`config.mk`:
```
export PLATFORM = ihp-sg13g2
export DESIGN_NAME = stack_unit_flat
export DESIGN_NICKNAME = d
export VERILOG_FILES = /design/src/rtl/stack_unit_if.sv /design/src/rtl/stack_unit.sv /design/src/flat_wrapper.sv
export SDC_FILE = /design/constraint.sdc
export NUM_CORES = 1
export LEC_CHECK = 0
export BUFFER_PORTS_ARGS = -buffer_cell sg13g2_buf_2
export CORE_ASPECT_RATIO = 1.1
export CORE_UTILIZATION = 40
export DETAILED_ROUTE_END_ITERATION = 7
export MAX_ROUTING_LAYER = Metal4
export SLEW_MARGIN = 20
export SYNTH_ARGS = -nofsm -noshare
export SYNTH_HDL_FRONTEND = slang
export SYNTH_SLANG_ARGS = --single-unit
```
`constraint.sdc`:
```
create_clock -name clk -period 1.2 [get_ports clk]
set_input_delay 0.12 -clock clk [delete_from_list [all_inputs] [get_ports clk]]
set_output_delay 0.12 -clock clk [all_outputs]
set_load 0.02 [all_outputs]
```
`src/rtl/stack_unit_if.sv`:
```
// Request/response bundle between the decode stage and the return-address stack.
// The decode stage drives the master side and the stack drives the slave side.
interface stack_unit_if #(
  parameter int DATA_W = 32,
  parameter int CNT_W  = 4
);
  logic              push;
  logic              pop;
  logic [DATA_W-1:0] push_data;
  logic              err_clr;
  logic [DATA_W-1:0] pop_data;
  logic              pop_valid;
  logic [DATA_W-1:0] top;
  logic [CNT_W-1:0]  count;
  logic              full;
  logic              empty;
  logic              err;

  modport master (
    output push, pop, push_data, err_clr,
    input  pop_data, pop_valid, top, count, full, empty, err
  );

  modport slave (
    input  push, pop, push_data, err_clr,
    output pop_data, pop_valid, top, count, full, empty, err
  );
endinterface

```
`src/rtl/stack_unit.sv`:
```
// Return-address stack with a registered pop output and full/empty status.
// Define STACK_ERR_EN to get a sticky overflow/underflow flag on err (cleared by err_clr).
module stack_unit #(
  parameter int DATA_W = 32,
  parameter int DEPTH  = 8,
  parameter int CNT_W  = $clog2(DEPTH + 1)
) (
  input  logic          clk,
  input  logic          rst,
  stack_unit_if.slave   bus
);
  localparam int IDX_W = $clog2(DEPTH);

  logic [DATA_W-1:0] mem [DEPTH];
  logic [CNT_W-1:0]  sp;
  logic [DATA_W-1:0] pop_data_q;
  logic              pop_valid_q;
  logic              is_full;
  logic              is_empty;
  logic              pop_ok;
  logic              push_ok;
  logic [IDX_W-1:0]  top_idx;
  logic [IDX_W-1:0]  wr_idx;

  assign is_full  = (sp == CNT_W'(DEPTH));
  assign is_empty = (sp == '0);
  assign top_idx  = IDX_W'(sp - CNT_W'(1));

  // A push is still accepted while full when it pairs with a pop (replace).
  assign pop_ok  = bus.pop && !is_empty;
  assign push_ok = bus.push && (pop_ok || !is_full);
  assign wr_idx  = pop_ok ? top_idx : IDX_W'(sp);

  always_ff @(posedge clk) begin
    if (!rst) begin
      sp          <= '0;
      pop_data_q  <= '0;
      pop_valid_q <= 1'b0;
    end else begin
      pop_valid_q <= pop_ok;
      if (pop_ok)
        pop_data_q <= mem[top_idx];
      if (pop_ok && !bus.push)
        sp <= sp - CNT_W'(1);
      else if (push_ok && !pop_ok)
        sp <= sp + CNT_W'(1);
    end
  end

  // Storage is deliberately not reset; only the pointer defines validity.
  always_ff @(posedge clk) begin
    if (rst && push_ok)
      mem[wr_idx] <= bus.push_data;
  end

`ifdef STACK_ERR_EN
  logic err_q;
  logic err_set;

  assign err_set = (bus.push && !bus.pop && is_full) || (bus.pop && is_empty);

  always_ff @(posedge clk) begin
    if (!rst)
      err_q <= 1'b0;
    else if (err_set)
      err_q <= 1'b1;
    else if (bus.err_clr)
      err_q <= 1'b0;
  end

  assign bus.err = err_q;
`else
  logic unused_err_clr;
  assign unused_err_clr = bus.err_clr;
  assign bus.err        = 1'b0;
`endif

  assign bus.pop_data  = pop_data_q;
  assign bus.pop_valid = pop_valid_q;
  assign bus.top       = is_empty ? '0 : mem[top_idx];
  assign bus.count     = sp;
  assign bus.full      = is_full;
  assign bus.empty     = is_empty;
endmodule
```
`src/flat_wrapper.sv`:
```
// flat-port wrapper written by rule: the top's interface ports become plain ports
module stack_unit_flat 
#(
  parameter int DATA_W = 32,
  parameter int DEPTH  = 8,
  parameter int CNT_W  = $clog2(DEPTH + 1)
)
  (clk, rst, bus_push, bus_pop, bus_push_data, bus_err_clr, bus_pop_data, bus_pop_valid, bus_top, bus_count, bus_full, bus_empty, bus_err);
  stack_unit_if #(.DATA_W(DATA_W), .CNT_W(CNT_W)) bus_i ();
  input  logic clk;
  input  logic rst;
  input wire logic [$bits(bus_i.push)-1:0] bus_push;
  input wire logic [$bits(bus_i.pop)-1:0] bus_pop;
  input wire logic [$bits(bus_i.push_data)-1:0] bus_push_data;
  input wire logic [$bits(bus_i.err_clr)-1:0] bus_err_clr;
  output wire logic [$bits(bus_i.pop_data)-1:0] bus_pop_data;
  output wire logic [$bits(bus_i.pop_valid)-1:0] bus_pop_valid;
  output wire logic [$bits(bus_i.top)-1:0] bus_top;
  output wire logic [$bits(bus_i.count)-1:0] bus_count;
  output wire logic [$bits(bus_i.full)-1:0] bus_full;
  output wire logic [$bits(bus_i.empty)-1:0] bus_empty;
  output wire logic [$bits(bus_i.err)-1:0] bus_err;
  assign bus_i.push = bus_push;
  assign bus_i.pop = bus_pop;
  assign bus_i.push_data = bus_push_data;
  assign bus_i.err_clr = bus_err_clr;
  assign bus_pop_data = bus_i.pop_data;
  assign bus_pop_valid = bus_i.pop_valid;
  assign bus_top = bus_i.top;
  assign bus_count = bus_i.count;
  assign bus_full = bus_i.full;
  assign bus_empty = bus_i.empty;
  assign bus_err = bus_i.err;
  stack_unit #(.DATA_W(DATA_W), .DEPTH(DEPTH), .CNT_W(CNT_W)) u_core (.clk(clk), .rst(rst), .bus(bus_i));
endmodule
```
Word-level counts from Yosys, hierarchy flattened --
Memory sizes are Yosys's and may differ from the RTL's. Index checks and enable logic that the tools add are counted. Widths: inputs -> output; s select.
Storage, ports and cells: bits in registers 37, memory bits (writable) 256, input port bits 37, output and inout port bits 72, logic and storage cells 25, memories 1
Memory list:
- u_core.mem | words 8, width 32, read ports 1, clocked after Yosys merged registers in 0, wr ports 1, RTL line stack_unit.sv:14 | logic [DATA_W-1:0] mem [DEPTH];
Cells by class: add/subtract/negate cells 2, equality and inequality tests 1, muxes and demuxes 6, reduce and logical (&&, ||, !) cells 12
Operators by type and width (number):
- $mux 32 | 1
- $mux 4 | 2
- $logic_and 1x1->1 | 5
- $add 4x1->4 const B | 1
- $eq 4x4->1 const B | 1
- $logic_not 1->1 | 4
- $logic_not 4->1 | 1
- $sub 4x1->4 const B | 1
- $mux 3 | 1
- $mux 1 | 2
- $reduce_bool 2->1 | 1
- $logic_or 1x1->1 | 1

Depth between registers and ports, before layout --
depth after elaboration 8, mapped depth 8, gate-level depth less buffers 5

Least setup slack after synthesis --
Ideal clock, no wire load.
path type flip-flop to output port, start register u_core.sp[1] (netlist: u_core.bus.count[1]), end output bus_top[10], arrival 1.135 ns, data required time 1.080 ns, path slack -0.055 ns, cell stages (with the launch flop) 7, buffers on the path 3, path through dfrbpq_1 buf_8 buf_8 buf_2 mux4_1 mux2_1 and2_1
Between the ends: cells in the longest elaborated chain, start to end 3, elaborated cells on any way between the ends 4, classes of those cells 1 x add/sub; 1 x mux; 1 x reduce/logical; 1 x memory
Ends and longest elaborated chain:
- from (decl) | RTL line stack_unit.sv:15 | logic [CNT_W-1:0] sp;
- from (signal assigned) | RTL line stack_unit.sv:44 | sp <= sp - CNT_W'(1);
- from (signal assigned) | RTL line stack_unit.sv:46 | sp <= sp + CNT_W'(1);
- $sub 4x1->4 | RTL line stack_unit.sv:27 | assign top_idx = IDX_W'(sp - CNT_W'(1));
- $mem_v2 8x32
- $mux 32 * | RTL line stack_unit.sv:80 | assign bus.top = is_empty ? '0 : mem[top_idx];
- to (decl) | RTL line flat_wrapper.sv:18 | output wire logic [$bits(bus_i.top)-1:0] bus_top;
Every way passes the cells marked *; elsewhere a longest branch is shown, timed or not.

Final worst setup path --
start register u_core.sp[0] (netlist: u_core.bus.count[0]), end output bus_top[30]
The elaborated chain is that of the path after synthesis.

==> impl_results.md <==
- Status: finished with violations
- Violated checks: setup timing
- Die X: 273 um
- DIE AREA: 80900 um2
- Distinct cells, synth: 34
- # Max-Cap Violations: 0
- Mapped Area: 24900 um2
- Commonest non-fill, non-tap cells in the layout: sg13g2_tiehi, sg13g2_dfrbpq_1, sg13g2_mux2_1
- Hold-fix buffer count after cts: 0
- Effective utilization at floorplan: 40.8%
- Post-detailed-route wirelength per cell: 30.3 um
- Final count of negative-setup-slack endpoints: 324
- Worst Tran Pin Value: 0.199 ns
- Post-Syn Area per Cell: 25.2 um2
- Ratio of cells with drive above 1 in the final layout: 22.5%
- Switching power summed over all nets: 4.56 mW
- Slack of the critical path: -0.287 ns
- Biggest fanout along the worst timing path: 7
- Via count normalized by instance count: 5.60
- Final GP Congestion: 0.614
- Number of antenna violations at the first check in global routing: 0
- Category of the worst setup path launch point: register
- Post-DP HPWL: 33.9 mm
- Max-fanout violation count: 0
- Height of the die: 297 um
- Total wire length after detailed routing: 47.2 mm
- P&R area growth vs syn: 37.7%
- Largest clock skew in the final design: 0.00823 ns
- Setup repair after global routing missed its margin: yes
- Power per cell area: 794 nW/um2
- Xor/xnor cell area share of the yosys netlist: 0%
- DRT Pass-1 Iters: 5
- Register-to-register setup slack: -0.29 ns
- Final ANT Viol Nets: 0
- Crit path capture: bus_top[30]
- Final Critical Period: 1.49 ns
- Combinational share of power: 12.0%
- Fmax: 0.672 GHz
- Cell depth of the worst flop-to-flop path: 11
- Detailed-route via count: 8736
- Final cell area excluding filler cells: 34200 um2
- Number of rows in the core area: 68
- Boundary pin count: 109
- Placed Area: 29400 um2
- Endpoints failing hold: 0
- Sink Count: 293
- Worst EP arrival: 1.37 ns
- TAP cells: 0
- CP Class: register to output port
- H-Tree Level Count: 3
- Maximum vdd ir drop: 10.3 mV
- Diodes inserted: 0
- CTS tree: built
- Slew Limit Headroom: 92.1%
- Switching share of total power: 16.8%
- Total overflow reported by the global router: 0
- HP Class: primary input to register
- Area fraction in and, or, nand and nor cells after synthesis: 5.80%
- Commonest non-fill, non-tap cell in the layout: sg13g2_tiehi
- Critical path origin: u_core.bus.count[0]
- Internal power of the cells: 22.6 mW
- GRT Resource Usage Total: 10.2%
- Synthesis-stage register bit count: 293
- Seq pwr share: 57.6%
- Fin Hold WS: 0.0613 ns
- Dominant combinational cell family by area after synthesis: multiplexers
- R2r startpoint: u_core.bus.count[1]
- Mux cell area share after synthesis: 28.2%
- Residual DRC count: 0
- Synth Instances: 987
- Clock root buffer: sg13g2_buf_8
- Clock Latency Late Sink: 0.31 ns
- Final Cycle Share: 124%
- Fraction of the yosys area taken by sequential cells: 57.7%
- Worst Path Required: 1.08 ns
- Clock slew at reported path FFs: 0.02 ns
- Vias in the first global route: 9495
- Nets: 1594
- FF-to-FF End: u_core.mem[5][10]
- Iteration-0 DRC count of the detailed router: 308
- Relative contribution of the clock network to total power: 30.4%
- Maximum number of pins on one net before global-route repair: 9
- Sort of element at the end of the critical path: output port
- YS warnings: 1
- Pins over their slew limit: 0
- Quantity of I/O buffers inserted on ports: 106
- Global-route wire length before repair: 70.3 mm
- Cts bufs inserted: 46
- LEAKAGE: 2010 nW
- Maximum root-to-sink buffer count: 3
- Area fraction in compound gates after synthesis: 2.77%
- Core Box Area: 60900 um2
## per-stage QoR
step | TNS (ns) | worst slack, ns | util [%] | total power, mW | instances
2_1_floorplan | 0 | 0.00411 | - | 17.6 | 1279
6_report | -58.37 | -0.287 | 56.2 | 27.2 | 1559
5_1_grt | -78.72 | -0.404 | 56.2 | 28.0 | 1559
4_1_cts | -32.67 | -0.323 | 54.2 | 27.1 | 1531
3_5_place_dp | -12.74 | -0.150 | 48.2 | 18.5 | 1436
3_3_place_gp | -10.63 | -0.123 | 48.2 | 18.4 | 1436
## cell usage after synthesis (all sizes together)
cell | n | share of area, %
o21ai | 12 | 0.44
nand2b | 17 | 0.62
a21o | 2 | 0.10
a22oi | 41 | 1.8
and3 | 2 | 0.10
nand3 | 20 | 0.73
mux2 | 283 | 21
nand4 | 11 | 0.48
a21oi | 7 | 0.32
tielo | 1 | 0.029
nor3 | 7 | 0.34
buf | 103 | 4.8
dfrbpq | 293 | 58
or3 | 3 | 0.15
a221oi | 2 | 0.12
nor2 | 27 | 0.83
mux4 | 49 | 7.5
nand3b | 1 | 0.051
inv | 33 | 0.74
or2 | 2 | 0.073
nand2 | 26 | 0.77
or4 | 1 | 0.058
tiehi | 1 | 0.029
nor2b | 18 | 0.67
and2 | 25 | 0.91
## worst min-delay path by stage
stage | from | end | slack (ns) | cells past startpoint
2_1_floorplan | rst | u_core.bus.count[2] | 0.26 | 2
3_3_place_gp | u_core.bus.pop_data[31] | u_core.bus.pop_data[31] | 0.27 | 2
3_5_place_dp | u_core.bus.pop_data[7] | u_core.bus.pop_data[7] | 0.28 | 2
4_1_cts | bus_push_data[29] | u_core.mem[3][29] | 0.03 | 2
5_1_grt | bus_push_data[29] | u_core.mem[2][29] | 0.03 | 2
6_report | bus_push_data[29] | u_core.mem[3][29] | 0.06 | 2
## per-layer routing
layer   GRT usage [%]  wire length (um)
Metal5              -                 0
Metal4              0               559
Metal3           12.2             21000
Metal2           17.9             25700
## critical path: stages (launching register included)
cell	delay [ns]
sg13g2_dfrbpq_2	0.23
sg13g2_buf_8	0.11
sg13g2_nor2b_2	0.18
sg13g2_a22oi_1	0.11
sg13g2_a221oi_1	0.21
sg13g2_nor2_2	0.11
sg13g2_buf_2	0.12
## what timing repair did
item                       CTS  global route
pin swaps                   26            41
gates cloned                 0             0
setup buffers               48            30
setup endpoints to repair  264           322
gates resized for setup    113            82
## sequential cells by signal, indices dropped and copies added, names as in the netlist
| register | count |
|---|---|
| u_core.bus.pop_valid | 1 |
| u_core.mem | 256 |
| u_core.bus.pop_data | 32 |
| u_core.bus.count | 4 |
## power by group through the flow
stage / logic (mW) / registers (mW) / clock network, mW
2_1_floorplan: 1.95 / 15.6 / 0
4_1_cts: 3.02 / 15.7 / 8.38
5_1_grt: 3.51 / 15.8 / 8.72
6_report: 3.25 / 15.7 / 8.27
3_3_place_gp: 2.66 / 15.8 / 0
3_5_place_dp: 2.70 / 15.8 / 0
## kinds of logic after synthesis
| group | after synthesis |
|---|---|
| other | 2 |
| AND/OR/NAND/NOR | 160 |
| flip-flops | 293 |
| AO/OA/AOI/OAI | 64 |
| multiplexers | 332 |
| buffers and inverters | 136 |
## area by class of cell
| type | instances | area (um2) |
|---|---|---|
| Clock buffer | 50 | 2050 |
| Fill cell | 2954 | 26700 |
| Inverter | 33 | 218 |
| Multi-Input combinational cell | 556 | 9190 |
| Sequential cell | 293 | 14400 |
| Tie cell | 294 | 2130 |
| Timing Repair Buffer | 333 | 6290 |
Power figures use the tool's default switching activity.
